This design was run with modified .lib files in place of the original ASAP7 PDK's. Gate delays, capacitances and power were changed (see the excerpt below), so these are not the results of the original ASAP7. The PDK's .lef, .gds and wire RC files are unchanged.

--- src/rtl/decimator_10x_pkg.sv ---
// Shared constants and helpers for the 10:1 capture-path decimator.
// Default taps form a symmetric window summing to 256 so the filter has unity gain.
package decimator_pkg;

    localparam int NUM_PHASES  = 10;
    localparam int ROUND_CONST = 128;
    localparam int OUT_SHIFT   = 8;
    localparam int PHASE_W     = 4;
    localparam int SAMPLE_W    = 8;
    localparam int PROD_W      = 2 * SAMPLE_W;

    localparam logic [SAMPLE_W-1:0] DEF_COEF0 = 8'h08;
    localparam logic [SAMPLE_W-1:0] DEF_COEF1 = 8'h10;
    localparam logic [SAMPLE_W-1:0] DEF_COEF2 = 8'h1A;
    localparam logic [SAMPLE_W-1:0] DEF_COEF3 = 8'h22;
    localparam logic [SAMPLE_W-1:0] DEF_COEF4 = 8'h2C;
    localparam logic [SAMPLE_W-1:0] DEF_COEF5 = 8'h2C;
    localparam logic [SAMPLE_W-1:0] DEF_COEF6 = 8'h22;
    localparam logic [SAMPLE_W-1:0] DEF_COEF7 = 8'h1A;
    localparam logic [SAMPLE_W-1:0] DEF_COEF8 = 8'h10;
    localparam logic [SAMPLE_W-1:0] DEF_COEF9 = 8'h08;

    // Overridden taps can push the rounded result past 8 bits; clamp instead of wrapping.
    function automatic logic [SAMPLE_W-1:0] sat8(input logic [31:0] value);
        return (value > 32'd255) ? 8'hFF : value[SAMPLE_W-1:0];
    endfunction

endpackage

--- src/rtl/decimator_10x_if.sv ---
// Strobe, sample and status bundle between the capture front end and the decimator.
interface decimator_10x_if;
    import decimator_pkg::*;

    logic                clk_en;
    logic                clk_en_10x;
    logic [SAMPLE_W-1:0] sample_in;
    logic [SAMPLE_W-1:0] sample_out;
    logic                sample_valid;
    logic                overrun;

    modport master (
        output clk_en,
        output clk_en_10x,
        output sample_in,
        input  sample_out,
        input  sample_valid,
        input  overrun
    );

    modport slave (
        input  clk_en,
        input  clk_en_10x,
        input  sample_in,
        output sample_out,
        output sample_valid,
        output overrun
    );

endinterface

--- src/rtl/decimator_10x_mac.sv ---
// One multiply-accumulate step of the decimation filter; load restarts the sum.
module atom_decimator_mac
    import decimator_pkg::*;
#(
    parameter int ACC_W = 20
) (
    input  logic [ACC_W-1:0]    acc_i,
    input  logic [SAMPLE_W-1:0] sample_i,
    input  logic [SAMPLE_W-1:0] coef_i,
    input  logic                load_i,
    output logic [ACC_W-1:0]    acc_o
);

    logic [PROD_W-1:0] product;
    logic [ACC_W-1:0]  product_ext;

    assign product     = PROD_W'(sample_i) * PROD_W'(coef_i);
    assign product_ext = {{(ACC_W-PROD_W){1'b0}}, product};
    assign acc_o       = load_i ? product_ext : (acc_i + product_ext);

endmodule

--- src/rtl/decimator_10x.sv ---
// 10:1 decimator: one MAC per 10x strobe, one rounded and saturated output per frame.
// A clk_en arriving mid-frame aborts the partial sum and starts a new frame on that sample.
module decimator_10x
    import decimator_pkg::*;
#(
    parameter logic [7:0] COEF0 = DEF_COEF0,
    parameter logic [7:0] COEF1 = DEF_COEF1,
    parameter logic [7:0] COEF2 = DEF_COEF2,
    parameter logic [7:0] COEF3 = DEF_COEF3,
    parameter logic [7:0] COEF4 = DEF_COEF4,
    parameter logic [7:0] COEF5 = DEF_COEF5,
    parameter logic [7:0] COEF6 = DEF_COEF6,
    parameter logic [7:0] COEF7 = DEF_COEF7,
    parameter logic [7:0] COEF8 = DEF_COEF8,
    parameter logic [7:0] COEF9 = DEF_COEF9,
    parameter int         ACC_W = 20
) (
    input  logic             clk,
    input  logic             reset_n,
    decimator_10x_if.slave   bus
);

    localparam logic [0:0] ST_IDLE  = 1'b0;
    localparam logic [0:0] ST_ACCUM = 1'b1;
    localparam int         RND_W    = ACC_W + 1;

    logic [0:0]          state_q, state_d;
    logic [PHASE_W-1:0]  phase_q, phase_d;
    logic [ACC_W-1:0]    acc_q, acc_d;
    logic [SAMPLE_W-1:0] out_q, out_d;
    logic                valid_q, valid_d;
    logic                overrun_q, overrun_d;

    logic                start_frame;
    logic                accum_step;
    logic                last_phase;
    logic [PHASE_W-1:0]  coef_idx;
    logic [SAMPLE_W-1:0] coef;
    logic [ACC_W-1:0]    mac_acc;
    logic [RND_W-1:0]    rounded;

    assign start_frame = bus.clk_en_10x && bus.clk_en;
    assign accum_step  = bus.clk_en_10x && !bus.clk_en && (state_q == ST_ACCUM);
    assign last_phase  = (phase_q == PHASE_W'(NUM_PHASES - 1));

    // A frame start always weights its sample with tap 0, even when it interrupts a frame.
    assign coef_idx = start_frame ? '0 : phase_q;

    always_comb begin
        coef = 8'h00;
        case (coef_idx)
            4'd0:    coef = COEF0;
            4'd1:    coef = COEF1;
            4'd2:    coef = COEF2;
            4'd3:    coef = COEF3;
            4'd4:    coef = COEF4;
            4'd5:    coef = COEF5;
            4'd6:    coef = COEF6;
            4'd7:    coef = COEF7;
            4'd8:    coef = COEF8;
            4'd9:    coef = COEF9;
            default: coef = 8'h00;
        endcase
    end

    atom_decimator_mac #(
        .ACC_W (ACC_W)
    ) u_mac (
        .acc_i    (acc_q),
        .sample_i (bus.sample_in),
        .coef_i   (coef),
        .load_i   (start_frame),
        .acc_o    (mac_acc)
    );

    assign rounded = ({1'b0, mac_acc} + RND_W'(ROUND_CONST)) >> OUT_SHIFT;

    always_comb begin
        state_d   = state_q;
        phase_d   = phase_q;
        acc_d     = acc_q;
        out_d     = out_q;
        valid_d   = 1'b0;
        overrun_d = 1'b0;
        if (start_frame) begin
            acc_d     = mac_acc;
            phase_d   = PHASE_W'(1);
            state_d   = ST_ACCUM;
            overrun_d = (state_q == ST_ACCUM);
        end else if (accum_step) begin
            if (last_phase) begin
                out_d   = sat8(32'(rounded));
                valid_d = 1'b1;
                state_d = ST_IDLE;
                phase_d = '0;
                acc_d   = '0;
            end else begin
                acc_d   = mac_acc;
                phase_d = phase_q + PHASE_W'(1);
            end
        end
    end

    always_ff @(posedge clk or negedge reset_n) begin
        if (!reset_n) begin
            state_q   <= ST_IDLE;
            phase_q   <= '0;
            acc_q     <= '0;
            out_q     <= '0;
            valid_q   <= 1'b0;
            overrun_q <= 1'b0;
        end else begin
            state_q   <= state_d;
            phase_q   <= phase_d;
            acc_q     <= acc_d;
            out_q     <= out_d;
            valid_q   <= valid_d;
            overrun_q <= overrun_d;
        end
    end

    assign bus.sample_out   = out_q;
    assign bus.sample_valid = valid_q;
    assign bus.overrun      = overrun_q;

    a_valid_overrun_exclusive: assert property (
        @(posedge clk) disable iff (!reset_n) !(valid_q && overrun_q)
    );

endmodule
--- src/flat_wrapper.sv ---
// flat-port wrapper written by rule: the top's interface ports become plain ports
module decimator_10x_flat import decimator_pkg::*;
#(
    parameter logic [7:0] COEF0 = DEF_COEF0,
    parameter logic [7:0] COEF1 = DEF_COEF1,
    parameter logic [7:0] COEF2 = DEF_COEF2,
    parameter logic [7:0] COEF3 = DEF_COEF3,
    parameter logic [7:0] COEF4 = DEF_COEF4,
    parameter logic [7:0] COEF5 = DEF_COEF5,
    parameter logic [7:0] COEF6 = DEF_COEF6,
    parameter logic [7:0] COEF7 = DEF_COEF7,
    parameter logic [7:0] COEF8 = DEF_COEF8,
    parameter logic [7:0] COEF9 = DEF_COEF9,
    parameter int         ACC_W = 20
)
  (clk, reset_n, bus_clk_en, bus_clk_en_10x, bus_sample_in, bus_sample_out, bus_sample_valid, bus_overrun);
  decimator_10x_if bus_i ();
  input  logic clk;
  input  logic reset_n;
  input wire logic [$bits(bus_i.clk_en)-1:0] bus_clk_en;
  input wire logic [$bits(bus_i.clk_en_10x)-1:0] bus_clk_en_10x;
  input wire logic [$bits(bus_i.sample_in)-1:0] bus_sample_in;
  output wire logic [$bits(bus_i.sample_out)-1:0] bus_sample_out;
  output wire logic [$bits(bus_i.sample_valid)-1:0] bus_sample_valid;
  output wire logic [$bits(bus_i.overrun)-1:0] bus_overrun;
  assign bus_i.clk_en = bus_clk_en;
  assign bus_i.clk_en_10x = bus_clk_en_10x;
  assign bus_i.sample_in = bus_sample_in;
  assign bus_sample_out = bus_i.sample_out;
  assign bus_sample_valid = bus_i.sample_valid;
  assign bus_overrun = bus_i.overrun;
  decimator_10x #(.COEF0(COEF0), .COEF1(COEF1), .COEF2(COEF2), .COEF3(COEF3), .COEF4(COEF4), .COEF5(COEF5), .COEF6(COEF6), .COEF7(COEF7), .COEF8(COEF8), .COEF9(COEF9), .ACC_W(ACC_W)) u_core (.clk(clk), .reset_n(reset_n), .bus(bus_i));
endmodule
--- config.mk ---
export PLATFORM = asap7
export DESIGN_NAME = decimator_10x_flat
export DESIGN_NICKNAME = d
export VERILOG_FILES = /design/src/rtl/decimator_10x_pkg.sv /design/src/rtl/decimator_10x_if.sv /design/src/rtl/decimator_10x_mac.sv /design/src/rtl/decimator_10x.sv /design/src/flat_wrapper.sv
export SDC_FILE = /design/constraint.sdc
export NUM_CORES = 1
export LEC_CHECK = 0
export ABC_AREA = 1
export BUFFER_PORTS_ARGS = -buffer_cell BUFx2_ASAP7_75t_R
export CORE_MARGIN = 2
export CORE_UTILIZATION = 65
export CORNER = TC
export DETAILED_ROUTE_END_ITERATION = 12
export GPL_ROUTABILITY_DRIVEN = 0
export MAX_ROUTING_LAYER = M5
export PLACE_DENSITY = 0.85
export SYNTH_ARGS = -nofsm -noshare
export SYNTH_HDL_FRONTEND = slang
export SYNTH_SLANG_ARGS = --single-unit
export TC_NLDM_LIB_FILES = /design/modified/asap7sc7p5t_AO_RVT_TT_nldm_211120.lib /design/modified/asap7sc7p5t_INVBUF_RVT_TT_nldm_220122.lib /design/modified/asap7sc7p5t_OA_RVT_TT_nldm_211120.lib /design/modified/asap7sc7p5t_SIMPLE_RVT_TT_nldm_211120.lib /design/modified/asap7sc7p5t_SEQ_RVT_TT_nldm_220123.lib
--- constraint.sdc ---
# times in ps, capacitances in fF
create_clock -name clk -period 1520 [get_ports clk]
set_clock_uncertainty 15 [all_clocks]
set_input_delay 76 -clock clk [delete_from_list [all_inputs] [get_ports clk]]
set_output_delay 76 -clock clk [all_outputs]
set_load 10 [all_outputs]
--- asap7_excerpts/config.mk ---
# Excerpt of asap7/config.mk
# The design's config.mk overrides what is set with ?=.
export DONT_USE_CELLS          = *x1p*_ASAP7* *xp*_ASAP7*
export DONT_USE_CELLS          += SDF* ICG*
export MIN_ROUTING_LAYER       ?= M2
export MIN_CLK_ROUTING_LAYER   ?= M4
export MAX_ROUTING_LAYER       ?= M7
--- asap7_excerpts/tech.lef ---
# Excerpt of asap7/lef/asap7_tech_1x_201209.lef
LAYER M1
  TYPE ROUTING ;
  DIRECTION VERTICAL ;
  PITCH 0.036 ;
  WIDTH 0.018 ;
END M1
LAYER M2
  TYPE ROUTING ;
  DIRECTION HORIZONTAL ;
  WIDTH 0.018 ;
  PITCH 0.045 0.036 ;
END M2
LAYER M3
  TYPE ROUTING ;
  DIRECTION VERTICAL ;
  PITCH 0.036 ;
  WIDTH 0.018 ;
END M3
LAYER M4
  TYPE ROUTING ;
  DIRECTION HORIZONTAL ;
  PITCH 0.048 ;
  WIDTH 0.024 ;
END M4
LAYER M5
  TYPE ROUTING ;
  DIRECTION VERTICAL ;
  PITCH 0.048 ;
  WIDTH 0.024 ;
END M5
LAYER M6
  TYPE ROUTING ;
  DIRECTION HORIZONTAL ;
  PITCH 0.064 ;
  WIDTH 0.032 ;
END M6
LAYER M7
  TYPE ROUTING ;
  DIRECTION VERTICAL ;
  PITCH 0.064 ;
  WIDTH 0.032 ;
  TYPE ROUTING ;
  DIRECTION VERTICAL ;
END M7
# Excerpt of asap7/lef/asap7sc7p5t_28_R_1x_220121a.lef
SITE asap7sc7p5t
  CLASS CORE ;
  SIZE 0.054 BY 0.270 ;
END asap7sc7p5t
--- asap7_excerpts/setRC.tcl ---
# Excerpt of asap7/setRC.tcl
# kohm/um and fF/um, for estimates until the routed wires are extracted.
set_layer_rc -layer M2 -resistance 4.62311E-02 -capacitance 1.84542E-01
set_layer_rc -layer M3 -resistance 3.63251E-02 -capacitance 1.53955E-01
set_layer_rc -layer M4 -resistance 2.03083E-02 -capacitance 1.89434E-01
set_layer_rc -layer M5 -resistance 1.93005E-02 -capacitance 1.71593E-01
set_layer_rc -layer M6 -resistance 1.18619E-02 -capacitance 1.76146E-01
set_layer_rc -layer M7 -resistance 1.25311E-02 -capacitance 1.47030E-01
set_wire_rc -signal -resistance 3.23151E-02 -capacitance 1.73323E-01
set_wire_rc -clock -resistance 5.13971E-02 -capacitance 1.44549E-01
--- asap7_excerpts/modified/cells.lib ---
/* Modified .lib (not the original ASAP7 values) */
/* An excerpt, not the whole library; the values are the modified ones that the flow read. Cells:
   for some kinds of gate, the type with the most total area after synthesis of run 1. Some cells of
   the worst setup path after layout of run 1 are included. Delay tables are given for some arcs of
   that path, cut to the rows and columns near its slews and loads. Where several tables fit an
   arc's edges, the slowest sets its delay; tables that set no delay on this path are left out.
   Further tables are examples, with their first few index points only. Units and nominal
   conditions, the same in each file, are given once. Other cells, attributes and tables are
   omitted. */
/* /design/modified/asap7sc7p5t_AO_RVT_TT_nldm_211120.lib (modified) */
library (asap7sc7p5t_AO_RVT_TT_nldm_211120) {
  delay_model : table_lookup;
  capacitive_load_unit (1,ff);
  leakage_power_unit : "1pW";
  time_unit : "1ps";
  voltage_unit : "1V";
  input_threshold_pct_fall : 50;
  input_threshold_pct_rise : 50;
  nom_voltage : 0.7;
  output_threshold_pct_fall : 50;
  output_threshold_pct_rise : 50;
  slew_lower_threshold_pct_fall : 10;
  slew_lower_threshold_pct_rise : 10;
  slew_upper_threshold_pct_fall : 90;
  slew_upper_threshold_pct_rise : 90;
  lu_table_template (delay_template_7x7_x1) {
    variable_1 : input_net_transition;
    variable_2 : total_output_net_capacitance;
  }
  power_lut_template (power_template_7x7_x1) {
    variable_1 : input_transition_time;
    variable_2 : total_output_net_capacitance;
  }
  cell (AOI21x1_ASAP7_75t_R) {
    area : 0.11664;
    leakage_power () {
      value : 124.42;
    }
    pin (Y) {
      direction : output;
      function : "(!A1 * !B) + (!A2 * !B)";
      timing () {
        related_pin : "A2";
        timing_sense : negative_unate;
        timing_type : combinational;
        cell_fall (delay_template_7x7_x1) {
          index_1 ("10, 20, 40");
          index_2 ("0.72, 1.44");
          values ( \
            "8.39283, 10.3595", \
            "10.1974, 12.4261", \
            "12.9091, 15.6048" \
          );
        }
      }
      internal_power () {
        related_pin : "B";
        when : "(!A1 * !A2)";
        rise_power (power_template_7x7_x1) {
          index_1 ("5, 10");
          index_2 ("0.36, 0.72");
          values ( \
            "0.276486, 0.280788", \
            "0.270224, 0.275575" \
          );
        }
      }
    }
    pin (A1) {
      direction : input;
      capacitance : 0.979018;
    }
    pin (A2) {
      direction : input;
      capacitance : 0.847694;
    }
    pin (B) {
      direction : input;
      capacitance : 0.998246;
    }
  }
}
/* /design/modified/asap7sc7p5t_INVBUF_RVT_TT_nldm_220122.lib (modified) */
library (asap7sc7p5t_INVBUF_RVT_TT_nldm_211120) {
  lu_table_template (delay_template_7x7_x1) {
    variable_1 : input_net_transition;
    variable_2 : total_output_net_capacitance;
  }
  cell (BUFx2_ASAP7_75t_R) {
    area : 0.0729;
    leakage_power () {
      value : 141.883;
    }
    pin (Y) {
      direction : output;
      function : "A";
      timing () {
        related_pin : "A";
        timing_sense : positive_unate;
        timing_type : combinational;
        cell_rise (delay_template_7x7_x1) {
          index_1 ("5, 10, 20");
          index_2 ("1.44, 2.88");
          values ( \
            "9.94068, 11.8869", \
            "10.9842, 12.8895", \
            "12.8805, 14.7987" \
          );
        }
      }
    }
    pin (A) {
      direction : input;
      capacitance : 0.694563;
    }
  }
  cell (INVx1_ASAP7_75t_R) {
    area : 0.04374;
    leakage_power () {
      value : 46.0429;
    }
    pin (Y) {
      direction : output;
      function : "!A";
    }
    pin (A) {
      direction : input;
      capacitance : 0.669522;
    }
  }
  cell (INVx2_ASAP7_75t_R) {
    area : 0.05832;
    pin (Y) {
      direction : output;
      function : "!A";
      timing () {
        related_pin : "A";
        timing_sense : negative_unate;
        timing_type : combinational;
        cell_fall (delay_template_7x7_x1) {
          index_1 ("10, 20, 40, 80, 160");
          index_2 ("1.44, 2.88, 5.76");
          values ( \
            "6.06708, 8.16668, 12.0426", \
            "7.96392, 10.7712, 15.0286", \
            "10.4578, 14.338, 20.1121", \
            "13.6447, 19.0121, 27.0916", \
            "17.5901, 25.014, 36.0287" \
          );
        }
      }
    }
    pin (A) {
      direction : input;
      capacitance : 1.28823;
    }
  }
}
/* /design/modified/asap7sc7p5t_OA_RVT_TT_nldm_211120.lib (modified) */
library (asap7sc7p5t_OA_RVT_TT_nldm_211120) {
  lu_table_template (delay_template_7x7_x1) {
    variable_1 : input_net_transition;
    variable_2 : total_output_net_capacitance;
  }
  power_lut_template (power_template_7x7_x1) {
    variable_1 : input_transition_time;
    variable_2 : total_output_net_capacitance;
  }
  cell (OAI21x1_ASAP7_75t_R) {
    area : 0.11664;
    leakage_power () {
      value : 149.891;
    }
    pin (Y) {
      direction : output;
      function : "(!A1 * !A2) + (!B)";
      timing () {
        related_pin : "B";
        timing_sense : negative_unate;
        timing_type : combinational;
        when : "(!A1 * A2)";
        cell_rise (delay_template_7x7_x1) {
          index_1 ("5, 10, 20, 40");
          index_2 ("1.44, 2.88, 5.76");
          values ( \
            "6.12676, 8.59697, 13.4247", \
            "7.65706, 10.0772, 14.9201", \
            "10.1895, 13.1873, 18.044", \
            "13.7281, 17.857, 24.1342" \
          );
        }
      }
      internal_power () {
        related_pin : "B";
        when : "(!A1 * A2)";
        rise_power (power_template_7x7_x1) {
          index_1 ("5, 10");
          index_2 ("0.72, 1.44, 2.88");
          values ( \
            "0.397819, 0.402092, 0.408957", \
            "0.386231, 0.393969, 0.396782" \
          );
        }
      }
    }
    pin (A1) {
      direction : input;
      capacitance : 1.10128;
    }
    pin (A2) {
      direction : input;
      capacitance : 0.942972;
    }
    pin (B) {
      direction : input;
      capacitance : 1.23818;
    }
  }
}
/* /design/modified/asap7sc7p5t_SIMPLE_RVT_TT_nldm_211120.lib (modified) */
library (asap7sc7p5t_SIMPLE_RVT_TT_nldm_211120) {
  lu_table_template (delay_template_7x7_x1) {
    variable_1 : input_net_transition;
    variable_2 : total_output_net_capacitance;
  }
  cell (AND2x2_ASAP7_75t_R) {
    area : 0.08748;
    leakage_power () {
      value : 188.73;
    }
    pin (Y) {
      direction : output;
      function : "(A * B)";
    }
    pin (A) {
      direction : input;
      capacitance : 0.434993;
    }
    pin (B) {
      direction : input;
      capacitance : 0.47369;
    }
  }
  cell (AND3x4_ASAP7_75t_R) {
    area : 0.20412;
    pin (Y) {
      direction : output;
      function : "(A * B * C)";
      timing () {
        related_pin : "C";
        timing_sense : positive_unate;
        timing_type : combinational;
        cell_rise (delay_template_7x7_x1) {
          index_1 ("10, 20, 40");
          index_2 ("2.88, 5.76");
          values ( \
            "24.2341, 27.7478", \
            "25.9063, 29.4073", \
            "28.6768, 32.2044" \
          );
        }
      }
    }
    pin (A) {
      direction : input;
      capacitance : 0.89542;
    }
    pin (B) {
      direction : input;
      capacitance : 0.857559;
    }
    pin (C) {
      direction : input;
      capacitance : 0.886312;
    }
  }
  cell (FAx1_ASAP7_75t_R) {
    area : 0.20412;
    leakage_power () {
      value : 163.386;
    }
    pin (CON) {
      direction : output;
      function : "(!A * !B) + (!A * !CI) + (!B * !CI)";
    }
    pin (SN) {
      direction : output;
      function : "(A * B * !CI) + (A * !B * CI) + (!A * B * CI) + (!A * !B * !CI)";
      timing () {
        related_pin : "CON";
        timing_sense : negative_unate;
        timing_type : combinational_fall;
        when : "(A * B * !CI)";
        cell_fall (delay_template_7x7_x1) {
          index_1 ("20, 40, 80, 160");
          index_2 ("0.72, 1.44, 2.88");
          values ( \
            "10.9305, 13.731, 18.7314", \
            "14.2635, 18.0762, 24.1898", \
            "18.5806, 23.8277, 32.0217", \
            "24.0317, 31.1686, 42.6077" \
          );
        }
      }
    }
    pin (A) {
      direction : input;
      capacitance : 2.15581;
    }
    pin (B) {
      direction : input;
      capacitance : 2.35612;
    }
    pin (CI) {
      direction : input;
      capacitance : 1.76346;
    }
  }
  cell (NAND2x1_ASAP7_75t_R) {
    area : 0.08748;
    leakage_power () {
      value : 72.9884;
    }
    pin (Y) {
      direction : output;
      function : "(!A) + (!B)";
      timing () {
        related_pin : "A";
        timing_sense : negative_unate;
        timing_type : combinational;
        cell_fall (delay_template_7x7_x1) {
          index_1 ("10, 20, 40, 80");
          index_2 ("1.44, 2.88");
          values ( \
            "10.7218, 14.8058", \
            "12.8781, 17.2359", \
            "15.9829, 21.077", \
            "20.1026, 26.6219" \
          );
        }
      }
    }
    pin (A) {
      direction : input;
      capacitance : 1.03969;
    }
    pin (B) {
      direction : input;
      capacitance : 1.03985;
    }
  }
  cell (NOR2x1_ASAP7_75t_R) {
    area : 0.08748;
    leakage_power () {
      value : 113.247;
    }
    pin (Y) {
      direction : output;
      function : "(!A * !B)";
      timing () {
        related_pin : "B";
        timing_sense : negative_unate;
        timing_type : combinational;
        cell_fall (delay_template_7x7_x1) {
          index_1 ("10, 20, 40");
          index_2 ("1.44, 2.88, 5.76");
          values ( \
            "8.65628, 12.3336, 19.334", \
            "11.1256, 14.9002, 21.9742", \
            "14.6808, 19.6532, 27.2953" \
          );
        }
      }
    }
    pin (A) {
      direction : input;
      capacitance : 1.06144;
    }
    pin (B) {
      direction : input;
      capacitance : 1.07821;
    }
  }
  cell (OR3x1_ASAP7_75t_R) {
    area : 0.08748;
    leakage_power () {
      value : 89.8957;
    }
    pin (Y) {
      direction : output;
      function : "(A) + (B) + (C)";
      timing () {
        related_pin : "A";
        timing_sense : positive_unate;
        timing_type : combinational;
        cell_rise (delay_template_7x7_x1) {
          index_1 ("5, 10, 20");
          index_2 ("0.72, 1.44, 2.88");
          values ( \
            "10.2446, 12.601, 17.0791", \
            "11.5349, 13.8869, 18.372", \
            "13.7487, 16.1063, 20.5964" \
          );
        }
      }
    }
    pin (A) {
      direction : input;
      capacitance : 0.763047;
    }
    pin (B) {
      direction : input;
      capacitance : 0.71345;
    }
    pin (C) {
      direction : input;
      capacitance : 0.713819;
    }
  }
  cell (TIEHIx1_ASAP7_75t_R) {
    area : 0.04374;
    leakage_power () {
      value : 1.21003;
    }
    pin (H) {
      direction : output;
      function : "1";
    }
  }
  cell (XOR2x2_ASAP7_75t_R) {
    area : 0.16038;
    leakage_power () {
      value : 256.046;
    }
    pin (Y) {
      direction : output;
      function : "(A * !B) + (!A * B)";
      timing () {
        related_pin : "B";
        timing_sense : negative_unate;
        timing_type : combinational;
        when : "A";
        cell_rise (delay_template_7x7_x1) {
          index_1 ("20, 40, 80");
          index_2 ("1.44, 2.88, 5.76");
          values ( \
            "35.8524, 39.453, 45.6368", \
            "41.4349, 45.098, 51.2778", \
            "49.4015, 53.0001, 59.1752" \
          );
        }
      }
    }
    pin (A) {
      direction : input;
      capacitance : 1.00371;
    }
    pin (B) {
      direction : input;
      capacitance : 1.05951;
    }
  }
}
/* /design/modified/asap7sc7p5t_SEQ_RVT_TT_nldm_220123.lib (modified) */
library (asap7sc7p5t_SEQ_RVT_TT_nldm_220123) {
  lu_table_template (delay_template_7x7) {
    variable_1 : input_net_transition;
    variable_2 : total_output_net_capacitance;
  }
  power_lut_template (passive_power_template_7x1) {
    variable_1 : input_transition_time;
  }
  cell (DFFASRHQNx1_ASAP7_75t_R) {
    area : 0.37908;
    leakage_power () {
      value : 302.983;
    }
    pin (QN) {
      direction : output;
      function : "IQN";
      timing () {
        related_pin : "CLK";
        timing_sense : non_unate;
        timing_type : rising_edge;
        cell_rise (delay_template_7x7) {
          index_1 ("10, 20");
          index_2 ("2.88, 5.76, 11.52");
          values ( \
            "49.3805, 59.8204, 77.7866", \
            "51.8695, 62.3058, 80.287" \
          );
        }
      }
    }
    pin (CLK) {
      direction : input;
      capacitance : 0.518447;
      internal_power () {
        when : "(!D * !RESETN * !SETN * !QN)";
        rise_power (passive_power_template_7x1) {
          index_1 ("5, 10, 20");
          values ( \
            "0.256333, 0.253544, 0.248859" \
          );
        }
      }
    }
    pin (D) {
      direction : input;
      capacitance : 0.62908;
    }
    pin (RESETN) {
      direction : input;
      capacitance : 0.828565;
    }
    pin (SETN) {
      direction : input;
      capacitance : 1.20898;
    }
    ff (IQN,IQNN) {
      clear : "!SETN";
      clocked_on : "CLK";
      next_state : "!D";
      preset : "!RESETN";
    }
  }
}
Results with the modified .lib:
=== Word level (Yosys, flattened, before mapping) ===
Memories as Yosys holds them, arrays and structs flattened.
Index checks and enable logic that the tools add are counted.
W data, S select, Z words.

* Flip-flop bits (word level): 35
* Bits in latches: 0
* RAM bits: 0
* Bits in read-only memories: 80
* Bits of input ports: 12
* Output and inout bits: 10
* Word-level logic and storage cells: 38
* Memories kept: 1

* $add $sub $neg: 3
* Multiply operators: 1
* Div/mod/pow operators: 0
* $lt $le $gt $ge: 1
* Equal/unequal tests: 1
* Shifts and indexed selects: 0
* Mux-type cells: 16
* Bitwise logic cells: 1
* Reduce and logical (&&, ||, !) cells: 8

{| class="wikitable"
|+ Memory list
! name !! words !! width !! rd ports !! clocked after Yosys merged registers in !! wr ports !! RTL line !! text
|-
| (name not given) || 16 || 5 || 1 || 0 || 0 || decimator_10x.sv:51 || <nowiki>case (coef_idx)</nowiki>
|}

{| class="wikitable"
|+ Operators with widths
! cell !! number
|-
| $mux W20 || 4
|-
| $add A20 B8 Y21 const B || 1
|-
| $add A20 B16 Y20 || 1
|-
| $mul A8 B8 Y16 || 1
|-
| $mux W4 || 4
|-
| $gt A13 B8 Y1 const B || 1
|-
| $mux W8 || 1
|-
| $mux W1 || 7
|-
| $add A4 B1 Y4 const B || 1
|-
| $eq A4 B4 Y1 const B || 1
|-
| $reduce_bool A2 Y1 || 2
|-
| $logic_and A1 B1 Y1 || 3
|-
| $reduce_and A3 Y1 || 1
|-
| $reduce_and A2 Y1 || 1
|-
| $logic_not A1 Y1 || 1
|-
| $not A1 Y1 || 1
|}

=== Longest topological paths before layout ===
Gate-level depths: netlist of run 1.
An unclocked memory read counts as a cell.

* Depth in word-level cells: 9
* Gate-level depth with buffers: 32
* Mapped depth without buffers: 32

=== Modules after synthesis ===
From an unflattened synthesis of run 1, not the netlist that was laid out.

* Cells, all modules: 726
* Area total of the unflattened synthesis: 79.301 µm²

{| class="wikitable"
|+ By module, submodules not included
! module !! instances !! cells an instance !! area each (µm²) !! seq. area each (µm²)
|-
| atom_decimator_mac || 1 || 495 || 49.557 || 0.000
|-
| decimator_10x || 1 || 231 || 29.743 || 13.268
|}

=== Least setup slack after synthesis of run 1 ===
Ideal clock, no wire load.

* Path type: in2reg
* From: input port bus_clk_en
* To: register u_core.out_q[0], in the netlist u_core.bus.sample_out[0]
* Library setup time: 17.4 ps
* Data arrival time: 744.7 ps
* Required time: 1,487.6 ps
* Setup slack: 742.8 ps
* Cell stages on the path: 29
* Path buffers: 0
* Cells stage by stage: AOI21x1 > AND3x4 > INVx2 > NAND2x1 > AND2x2 > FAx1 > XOR2x2 > FAx1 > INVx1 > FAx1 > INVx1 > FAx1 > OA211x2 > AO21x1 > NOR2x1 > OA21x2 > INVx1 > AND3x1 > OAI21x1 > NAND2x1 > OAI21x1 > INVx2 > OAI21x1 > AOI21x1 > NOR3x1 > XOR2x2 > AOI21x1 > NOR2x2 > AOI21x1

* Word-level cells in the longest chain between the ends: 9
* Elaborated cells on any way between the ends: 14
* Classes of those cells: add/sub: 2; mul: 1; order compare: 1; mux: 3; bitwise: 1; reduce/logical: 5; memory: 1

{| class="wikitable"
|+ RTL lines
! element !! RTL line !! text
|-
| from (decl) || flat_wrapper.sv:20 || <nowiki>input wire logic [$bits(bus_i.clk_en)-1:0] bus_clk_en;</nowiki>
|-
| $logic_and A1 B1 Y1 || decimator_10x.sv:42 || <nowiki>assign start_frame = bus.clk_en_10x && bus.clk_en;</nowiki>
|-
| $mux W4 || decimator_10x.sv:47 || <nowiki>assign coef_idx = start_frame ? '0 : phase_q;</nowiki>
|-
| $mem_v2 Z16 W5 || -- ||
|-
| $mul A8 B8 Y16 || decimator_10x_mac.sv:17 || <nowiki>assign product = PROD_W'(sample_i) * PROD_W'(coef_i);</nowiki>
|-
| $add A20 B16 Y20 || decimator_10x_mac.sv:19 || <nowiki>assign acc_o = load_i ? product_ext : (acc_i + product_ext);</nowiki>
|-
| $mux W20 || decimator_10x_mac.sv:19 ||
|-
| $add A20 B8 Y21 || decimator_10x.sv:76 || <nowiki>assign rounded = ({1'b0, mac_acc} + RND_W'(ROUND_CONST)) >> OUT_SHIFT;</nowiki>
|-
| $gt A13 B8 Y1 || decimator_10x_pkg.sv:25 || <nowiki>return (value > 32'd255) ? 8'hFF : value[SAMPLE_W-1:0];</nowiki>
|-
| $mux W8 || decimator_10x_pkg.sv:25 ||
|-
| to (signal assigned) || decimator_10x.sv:116 || <nowiki>out_q <= out_d;</nowiki>
|-
| to (decl) || decimator_10x.sv:30 || <nowiki>logic [SAMPLE_W-1:0] out_q, out_d;</nowiki>
|}

Parallel ways exist; a longest one is shown, timed or not.
A chain may end at the register's enable or synchronous reset.

=== Worst setup path after layout of run 1 ===
* From: register u_core.phase_q[1]
* To: register u_core.out_q[0], in the netlist u_core.bus.sample_out[0]

* Word-level cells in the longest chain between the ends: 8
* Elaborated cells on any way between the ends: 10
* Classes of those cells: add/sub: 2; mul: 1; order compare: 1; eq/ne: 1; mux: 3; reduce/logical: 1; memory: 1

{| class="wikitable"
|+ RTL lines
! element !! RTL line !! text
|-
| from (decl) || decimator_10x.sv:28 || <nowiki>logic [PHASE_W-1:0] phase_q, phase_d;</nowiki>
|-
| from (signal assigned) || decimator_10x.sv:114 || <nowiki>phase_q <= phase_d;</nowiki>
|-
| $mux W4 || decimator_10x.sv:47 ||
|-
| $mem_v2 Z16 W5 || -- ||
|-
| $mul A8 B8 Y16 || decimator_10x_mac.sv:17 ||
|-
| $add A20 B16 Y20 || decimator_10x_mac.sv:19 ||
|-
| $mux W20 || decimator_10x_mac.sv:19 ||
|-
| $add A20 B8 Y21 || decimator_10x.sv:76 ||
|-
| $gt A13 B8 Y1 || decimator_10x_pkg.sv:25 ||
|-
| $mux W8 || decimator_10x_pkg.sv:25 ||
|}

Parallel ways exist; a longest one is shown, timed or not.

=== Cells and area after synthesis of run 1, for the excerpt's cell types ===
{| class="wikitable"
|+ Instances and area
! library cell !! number !! total area (µm²)
|-
| DFFASRHQNx1 || 34 || 12.889
|-
| AOI21x1 || 57 || 6.648
|-
| OAI21x1 || 57 || 6.648
|-
| NOR2x1 || 73 || 6.386
|-
| INVx1 || 99 || 4.330
|-
| FAx1 || 19 || 3.878
|-
| AND2x2 || 43 || 3.762
|-
| XOR2x2 || 19 || 3.047
|-
| NAND2x1 || 30 || 2.624
|-
| BUFx2 || 20 || 1.458
|-
| INVx2 || 12 || 0.700
|-
| OR3x1 || 6 || 0.525
|-
| AND3x4 || 1 || 0.204
|-
| TIEHIx1 || 1 || 0.044
|-
| other types (21) || 116 || 14.128
|-
| total || 587 || 67.272
|}

=== Worst setup path after layout of run 1, arc by arc ===
Extracted parasitics: loads include the wires, and delays are computed at the effective capacitance, not at the whole load.

* Path type: reg2reg
* Clock arrival at the launching flip-flop: 30.5 ps

{| class="wikitable"
|+ Arc by arc
! library cell !! timing arc !! edges !! wire delay to the input (ps) !! slew at the input (ps) !! output load (fF) !! cell delay (ps) !! arrival at the output (ps)
|-
| DFFASRHQNx1 || CLK->QN || rise->rise || 0.0 || 19.5 || 8.57 || 70.2 || 100.7
|-
| INVx2 || A->Y || rise->fall || 1.6 || 67.4 || 1.81 || 13.9 || 116.2
|-
| NOR2x1 || B->Y || fall->rise || 0.1 || 16.4 || 3.18 || 16.1 || 132.4
|-
| AND3x4 || C->Y || rise->rise || 0.3 || 28.0 || 3.92 || 28.1 || 160.7
|-
| INVx2 || A->Y || rise->fall || 0.6 || 15.2 || 3.68 || 10.5 || 171.8
|-
| NAND2x1 || A->Y || fall->rise || 0.3 || 13.4 || 4.78 || 28.6 || 200.7
|-
| AND2x2 || B->Y || rise->rise || 0.6 || 49.5 || 2.22 || 27.2 || 228.4
|-
| FAx1 || A->SN || rise->fall || 0.1 || 13.5 || 2.21 || 53.0 || 281.6
|-
| XOR2x2 || B->Y || fall->rise || 0.1 || 53.9 || 2.48 || 46.8 || 328.5
|-
| FAx1 || B->SN || rise->fall || 0.2 || 17.0 || 0.83 || 33.0 || 361.6
|-
| INVx1 || A->Y || fall->rise || 0.1 || 24.8 || 1.79 || 15.0 || 376.7
|-
| FAx1 || CI->SN || rise->fall || 0.1 || 18.3 || 3.00 || 64.7 || 441.5
|-
| (+4 left out) || -- || -- || -- || -- || -- || -- || --
|-
| FAx1 || CI->CON || fall->rise || 0.2 || 21.2 || 2.72 || 30.8 || 641.1
|-
| FAx1 || CON->SN || rise->fall || 0.0 || 52.2 || 1.30 || 19.0 || 660.1
|-
| NAND2x1 || A->Y || fall->rise || 0.1 || 34.0 || 1.67 || 23.9 || 684.1
|-
| NAND2x1 || A->Y || rise->fall || 0.1 || 28.2 || 2.25 || 16.7 || 701.0
|-
| OAI21x1 || B->Y || fall->rise || 0.1 || 19.3 || 3.01 || 13.0 || 714.1
|-
| NOR2x1 || A->Y || rise->fall || 0.4 || 28.2 || 2.59 || 17.2 || 731.7
|-
| OAI21x1 || B->Y || fall->rise || 0.2 || 19.7 || 3.59 || 14.2 || 746.1
|-
| NOR3x1 || A->Y || rise->fall || 0.2 || 32.6 || 3.83 || 21.1 || 767.3
|-
| NAND3x1 || A->Y || fall->rise || 0.5 || 30.2 || 3.00 || 27.5 || 795.4
|-
| NOR2x1 || B->Y || rise->fall || 0.3 || 39.1 || 2.10 || 16.7 || 812.3
|-
| NOR2x2 || A->Y || fall->rise || 0.2 || 18.2 || 6.76 || 17.4 || 829.9
|-
| AOI21x1 || A2->Y || rise->fall || 0.5 || 29.6 || 0.80 || 11.8 || 842.1
|}

* Data arrival time: 842.2 ps
* Required time: 1,530.2 ps
* Setup slack: 688.0 ps

Results with the modified .lib:
==> results of run 1 <==
-- final cells by class --
class,instances,area (um2),share of cell area
Sequential cell,34,12.9,0.181
Clock inverter,2,0.0875,0.00123
Tie cell,34,1.49,0.0209
Inverter,112,5.10,0.0716
Multi-Input combinational cell,418,47.6,0.668
Timing Repair Buffer,21,1.53,0.0215
Clock buffer,5,0.365,0.00512
Tap cell,74,2.16,0.0303
-- synthesized netlist by cell type (all sizes together), types with 2 or more instances --
library cell | count | area share
AND2 | 46 | 0.062
AND3 | 21 | 0.029
AO21 | 12 | 0.016
AO22 | 2 | 0.0039
AO221 | 5 | 0.011
AO32 | 9 | 0.016
AOI21 | 57 | 0.099
AOI22 | 2 | 0.0043
BUF | 22 | 0.024
DFFASRHQN | 34 | 0.19
FA | 19 | 0.058
INV | 112 | 0.076
MAJ | 4 | 0.0078
NAND2 | 35 | 0.050
NAND3 | 4 | 0.0095
NOR2 | 79 | 0.11
NOR3 | 15 | 0.036
OA21 | 14 | 0.021
OAI21 | 57 | 0.099
OAI22 | 3 | 0.0065
OR2 | 2 | 0.0026
OR3 | 6 | 0.0078
XNOR2 | 3 | 0.0072
XOR2 | 21 | 0.050
-- worst max-delay path, stage by stage (launching register included) --
cell	delay, ps
DFFASRHQNx1	70
INVx2	14
NOR2x1	16
AND3x4	28
INVx2	11
NAND2x1	29
AND2x2	27
FAx1	53
XOR2x2	47
FAx1	33
INVx1	15
FAx1	65
INVx1	33
FAx1	75
FAx1	42
INVx1	18
FAx1	50
NAND2x1	24
NAND2x1	17
OAI21x1	13
NOR2x1	17
OAI21x1	14
NOR3x1	21
NAND3x1	28
NOR2x1	17
NOR2x2	17
AOI21x1	12
-- final timing paths --
check / startpoint / to / slack (ps)
max in group asynchronous: reset_n / u_core.state_q / 1421
worst min register to register: u_core.acc_q[19] / u_core.acc_q[19] / 31
worst max-delay path: u_core.phase_q[1] / u_core.bus.sample_out[0] / 688
worst max register to register: u_core.phase_q[1] / u_core.bus.sample_out[0] / 688
min in group asynchronous: reset_n / u_core.bus.sample_out[2] / 42
worst min-delay path: u_core.acc_q[19] / u_core.acc_q[19] / 31
-- sequential cells by signal, summed over array words and instances (netlist names) --
signal / flops
u_core.acc_q: 19
u_core.bus.sample_out: 8
u_core.phase_q: 4
u_core.bus.overrun: 1
u_core.bus.sample_valid: 1
u_core.state_q: 1
-- routing by layer --
metal  up-vias  share of wire  GRT usage  routed length, um
M6           0              0          -                  0
M1        1877              -          -                  -
M5           0          0.013     0.0110                 15
M7           -              0          -                  0
M4          23          0.084     0.0116                 99
M3         241           0.55      0.166                649
M2        2588           0.35      0.160                408
-- where the power goes --
part	leakage [nW]	internal [mW]	switching, mW
registers	5.53	0.0264	0.00618
clock network	0.401	0.00525	0.00947
logic	50.2	0.0883	0.109
-- logic make-up (layout without fill, tap and decap cells) --
kind of cell | count (synthesis) | after routing | share of synthesized area
compound gates | 163 | 163 | 0.280
xor+xnor | 24 | 24 | 0.0577
fa+ha+maj | 23 | 23 | 0.0655
buf+inv | 134 | 140 | 0.100
flops | 34 | 34 | 0.192
other cells | 1 | 34 | 0.000650
simple gates | 208 | 208 | 0.305
-- stage by stage --
| stage | hold WS (ps) | cells |
|---|---|---|
| 6_report | 30.8 | 700 |
| 5_1_grt | 31.3 | 700 |
| 4_1_cts | 30.5 | 700 |
| 3_5_place_dp | 30.8 | 693 |
| 3_3_place_gp | 31.2 | 693 |
| 2_1_floorplan | 29.4 | 620 |
==> run summary, run 1 <==
quantity of gates resized following cts: 0
relative slew slack: 0.532
crit path kind: flip-flop to flip-flop
Main synth FF type: DFFASRHQNx1
max-capacitance violation count: 0
detailed placement HPWL: 1020 um
crit end category: flip-flop
die area: 201 um2
Cell Pwr Density: 3440 nW/um2
RSZ-0062 raised after global routing: false
yosys warns: 1
number of global-route vias before repair: 4,543
cells on worst reg2reg path: 26
Critical Path AT: 842 ps
Post-DP Area: 70.8 um2
total iterations of the first detailed-routing run: 3
Hold Fails Final Rpt: 0
library cells used by synthesis: 35
IO Pins: 22
Reg clk slew, reported paths: 19 ps
largest net degree at the start of global routing: 35
Synth Cell Area: 67.3 um2
DR WL/cell: 1.68 um
most common cell after layout, fill and taps aside: INVx1
peak supply drop: 1.73 mV
1st-iter DRT viols: 95
Residual DRC: 0
Slew Limit Fails: 0
share of layout cells above drive strength 1: 0.225
htree depth: 2
Slew @ Worst Pin: 150 ps
Antenna diodes: 0
post-layout util: 0.706
clk buf depth: 2
Die H: 14.2 um
syn avg cell area: 0.115 um2
Clock Latency Late Sink: 31 ps
Filler cells: 538
CTS sink count: 34
Syn Inst Count: 587
fin crit share: 0.547
#FFs+latches synth: 34
vias per cell: 6.76
Die Width: 14.2 um
WL final: 1170 um
gr ovfl total: 0
most frequent cells in the layout: 101 x INVx1, 73 x NOR2x1, 57 x AOI21x1, 57 x OAI21x1, 43 x AND2x2
cts hold-fix bufs: 0
async set-reset flop share out of synthesis: 1.00
via count: 4,729
Pleak: 56.1 nW
min cycle time layout: 832 ps
CP startpoint kind: flip-flop
Crit Path Max Fanout: 7
CTS tree: done
FP Rows: 37
slack of the critical path: 688 ps
DRT antenna net count: 0
worst min path class: flip-flop to flip-flop
first-pass GRT wire length: 1980 um
root buf cell: BUFx2
Initial Util: 0.667
CP Data Required Time: 1530 ps
DP Worst Slack: 661 ps
GRT Resource Usage Total: 0.0951
fin area: 71.2 um2
Post-layout nets: 657
Area Overhead vs Synth: 5.87%
CTS Buf Count: 5
Max Clock Freq: 1.20 GHz
I/O Buffers: 21
core area: 101 um2
# Post-CTS Setup Buffers: 0
WHS Path Cells: 1
Tot Pwr: 245 uW
Seq/Total Area, Yosys: 0.192
outcome: finished clean
setup TNS: 0 ps
# setup viols final: 0
(Power assumes the default switching activity.)
==> run 2: changes to the inputs <==
- ABC_AREA: 1 -> 0
- CORE_UTILIZATION: 65 -> 63
- PLACE_DENSITY: 0.85 -> 0.83
- clock period: 1520 -> 790 ps (I/O delays scaled with it)
Results with the modified .lib:
==> run 2 against run 1 <==
  * The flow now finishes with violations (setup timing)
  * Cell area rose by 7.3%
  * Global-route usage increased by 0.19 points
  * Sequential cell count unchanged
  * Cell count grew 2.1%
  * Routed wire length grew 11%
  * Sequential share of layout area down 1.2 points
  * Non-clock buffer count up 68
  * Hold slack got worse by 25 ps
  * Worst setup slack got worse by 690 ps
  * Critical endpoint is now u_core.bus.sample_out[3]
==> run summary, run 2 <==
outcome: complete, but fails checks (was finished clean)
failing checks: setup timing
M2 wire length: 430 um (was 408 um)
worst min path class: input port to asynchronous set/reset pin (was flip-flop to flip-flop)
CTS sink count: 34 (unchanged)
synth top area cells: DFFASRHQNx1 19%, XNOR2x2 8.9%, FAx1 5.8% (was DFFASRHQNx1 19%, AOI21x1 9.9%, OAI21x1 9.9%)
FP Rows: 37 (unchanged)
share of layout cells above drive strength 1: 0.418 (was 0.225)
Max Clock Freq: 1.26 GHz (was 1.20 GHz)
die area: 204 um2 (was 201 um2)
Slew @ Worst Pin: 132 ps (was 150 ps)
htree depth: 2 (unchanged)
cts hold-fix bufs: 0 (unchanged)
most frequent cells in the layout: 68 x BUFx3, 65 x INVx1, 40 x AND2x2 (was 101 x INVx1, 73 x NOR2x1, 57 x AOI21x1, 57 x OAI21x1, 43 x AND2x2)
crit path kind: flip-flop to flip-flop (unchanged)
CP Data Required Time: 793 ps (was 1530 ps)
Post-DP Area: 74.5 um2 (was 70.8 um2)
detailed placement HPWL: 1040 um (was 1020 um)
M3 routed WL: 703 um (was 649 um)
most common cell after layout, fill and taps aside: BUFx3 (was INVx1)
top cells by count, synth: 65 x INVx1, 41 x AND2x2, 37 x XNOR2x2 (was 99 x INVx1, 73 x NOR2x1, 57 x AOI21x1, 57 x OAI21x1, 43 x AND2x2)
post-synth top area share: 0.193 (was 0.192)
RSZ-0062 raised after global routing: true (was false)
Antenna diodes: 0 (unchanged)
routed wl M4: 136 um (was 99 um)
max reg flops: 19 (unchanged)
Largest Register: u_core.acc_q (unchanged)
via count: 5,213 (was 4,729)
Main synth FF type: DFFASRHQNx1 (unchanged)
Initial Util: 0.655 (was 0.667)
vias per cell: 7.29 (was 6.76)
GRT Resource Usage Total: 0.0970 (was 0.0951)
WL final: 1300 um (was 1170 um)
#FFs+latches synth: 34 (unchanged)
Hold WS: 5.71 ps (was 30.8 ps)
Seq/Total Area, Yosys: 0.193 (was 0.192)
slack of the critical path: -6.07 ps (was 688 ps)
I/O Buffers: 21 (unchanged)
CP startpoint kind: flip-flop (unchanged)
async set-reset flop share out of synthesis: 1.00 (unchanged)
Synth area leader: DFFASRHQNx1 (unchanged)
Critical Path AT: 799 ps (was 842 ps)
total iterations of the first detailed-routing run: 5 (was 3)
Die H: 14.3 um (was 14.2 um)
Syn Inst Count: 540 (was 587)
# setup viols final: 7 (was 0)
gr ovfl total: 0 (unchanged)
library cells used by synthesis: 50 (was 35)
1st-iter DRT viols: 137 (was 95)
Hold Fails Final Rpt: 0 (unchanged)
Reg clk slew, reported paths: 21 ps (was 19 ps)
Area Overhead vs Synth: 14.4% (was 5.87%)
fin area: 76.4 um2 (was 71.2 um2)
clk buf depth: 2 (unchanged)
CTS Buf Count: 5 (unchanged)
count leader, synth: INVx1 (unchanged)
max-capacitance violation count: 0 (unchanged)
relative slew slack: 0.588 (was 0.532)
setup TNS: -40.0 ps (was 0 ps)
crit end category: flip-flop (unchanged)
Crit Path Max Fanout: 7 (unchanged)
number of global-route vias before repair: 4,838 (was 4,543)
IO Pins: 22 (unchanged)
DRT antenna net count: 0 (unchanged)
Clock Latency Late Sink: 32 ps (was 31 ps)
core area: 102 um2 (was 101 um2)
min cycle time layout: 796 ps (was 832 ps)
Slew Limit Fails: 0 (unchanged)
yosys warns: 1 (unchanged)
root buf cell: BUFx2 (unchanged)
Post-layout nets: 672 (was 657)
DR WL/cell: 1.82 um (was 1.68 um)
CTS tree: done (unchanged)
first-pass GRT wire length: 2140 um (was 1980 um)
largest net degree at the start of global routing: 35 (unchanged)
Synth Cell Area: 66.8 um2 (was 67.3 um2)
syn avg cell area: 0.124 um2 (was 0.115 um2)
fin crit share: 1.01 (was 0.547)
Filler cells: 547 (was 538)
Residual DRC: 0 (unchanged)
Crit-path slowest cell: DFFASRHQNx1 (was FAx1)
CP peak stage delay: 55 ps (was 75 ps)
Die Width: 14.3 um (was 14.2 um)
## run 2: timing repair
| item | CTS | global route |
|---|---|---|
| pin swaps | 15 | 7 |
| resized for setup | 2 | 2 |
| gates cloned | 0 | 0 |
| setup buffers | 9 | 5 |
| setup endpoints to repair | 8 | 9 |
## run 2: logic make-up after synthesis
group | after synthesis | share of synthesized area
other | 1 | 0.000655
buffers and inverters | 97 | 0.0808
AND/OR/NAND/NOR | 188 | 0.258
flip-flops | 34 | 0.193
AO/OA/AOI/OAI | 137 | 0.259
XOR/XNOR | 53 | 0.128
adder cells (fa/ha/maj) | 30 | 0.0797
## run 2: layer usage
metal | share of wire | global-route usage | up-vias
M7 | 0 | - | -
M1 | - | - | 1980
M2 | 0.33 | 0.161 | 2883
M6 | 0 | - | 0
M4 | 0.10 | 0.0167 | 31
M3 | 0.54 | 0.166 | 319
M5 | 0.022 | 0.0126 | 0
## run 2: through the flow
step	util	setup slack [ps]	std cells
global placement	0.731	-10.5	694
detailed placement	0.731	-15.6	694
CTS	0.744	-4.29	710
floorplan	-	-137	573
global route	0.750	-30.8	715
finish	0.750	-6.07	715
## run 2: worst paths after layout
| check | cells past startpoint | end | start | slack, ps |
|---|---|---|---|---|
| min reg2reg | 1 | u_core.bus.sample_out[1] | u_core.bus.sample_out[1] | 28 |
| min in group clk | 2 | u_core.acc_q[3] | bus_sample_in[0] | 21 |
| max reg2reg | 28 | u_core.bus.sample_out[3] | u_core.phase_q[0] | -6 |
| min | 1 | u_core.state_q | reset_n | 6 |
| max in group asynchronous | 1 | u_core.acc_q[8] | reset_n | 726 |
| max | 28 | u_core.bus.sample_out[3] | u_core.phase_q[0] | -6 |
## run 2: layout make-up
type                    count  area [um2]  area share
clock buffers               5       0.365     0.00477
inverters                  69        3.15      0.0412
multi-input cells         408        48.8       0.638
tie cells                  34        1.49      0.0195
well taps                  74        2.16      0.0282
repair buffers             89        7.48      0.0979
clock inverters             2       0.131     0.00172
flip-flops and latches     34        12.9       0.169
## run 2: worst max-delay path: cells and delay by family, from the launching register on
family	cells	cell delay [ps]
AO/OA/AOI/OAI	8	180
adder cells (fa/ha/maj)	5	150
flip-flops	1	55
AND/OR/NAND/NOR	5	141
buffers and inverters	6	94
XOR/XNOR	4	142
Power of run 2 is left out: the tool's default activity adds up to more than one toggle a clock period on the data nets, which glitch-free logic cannot reach.
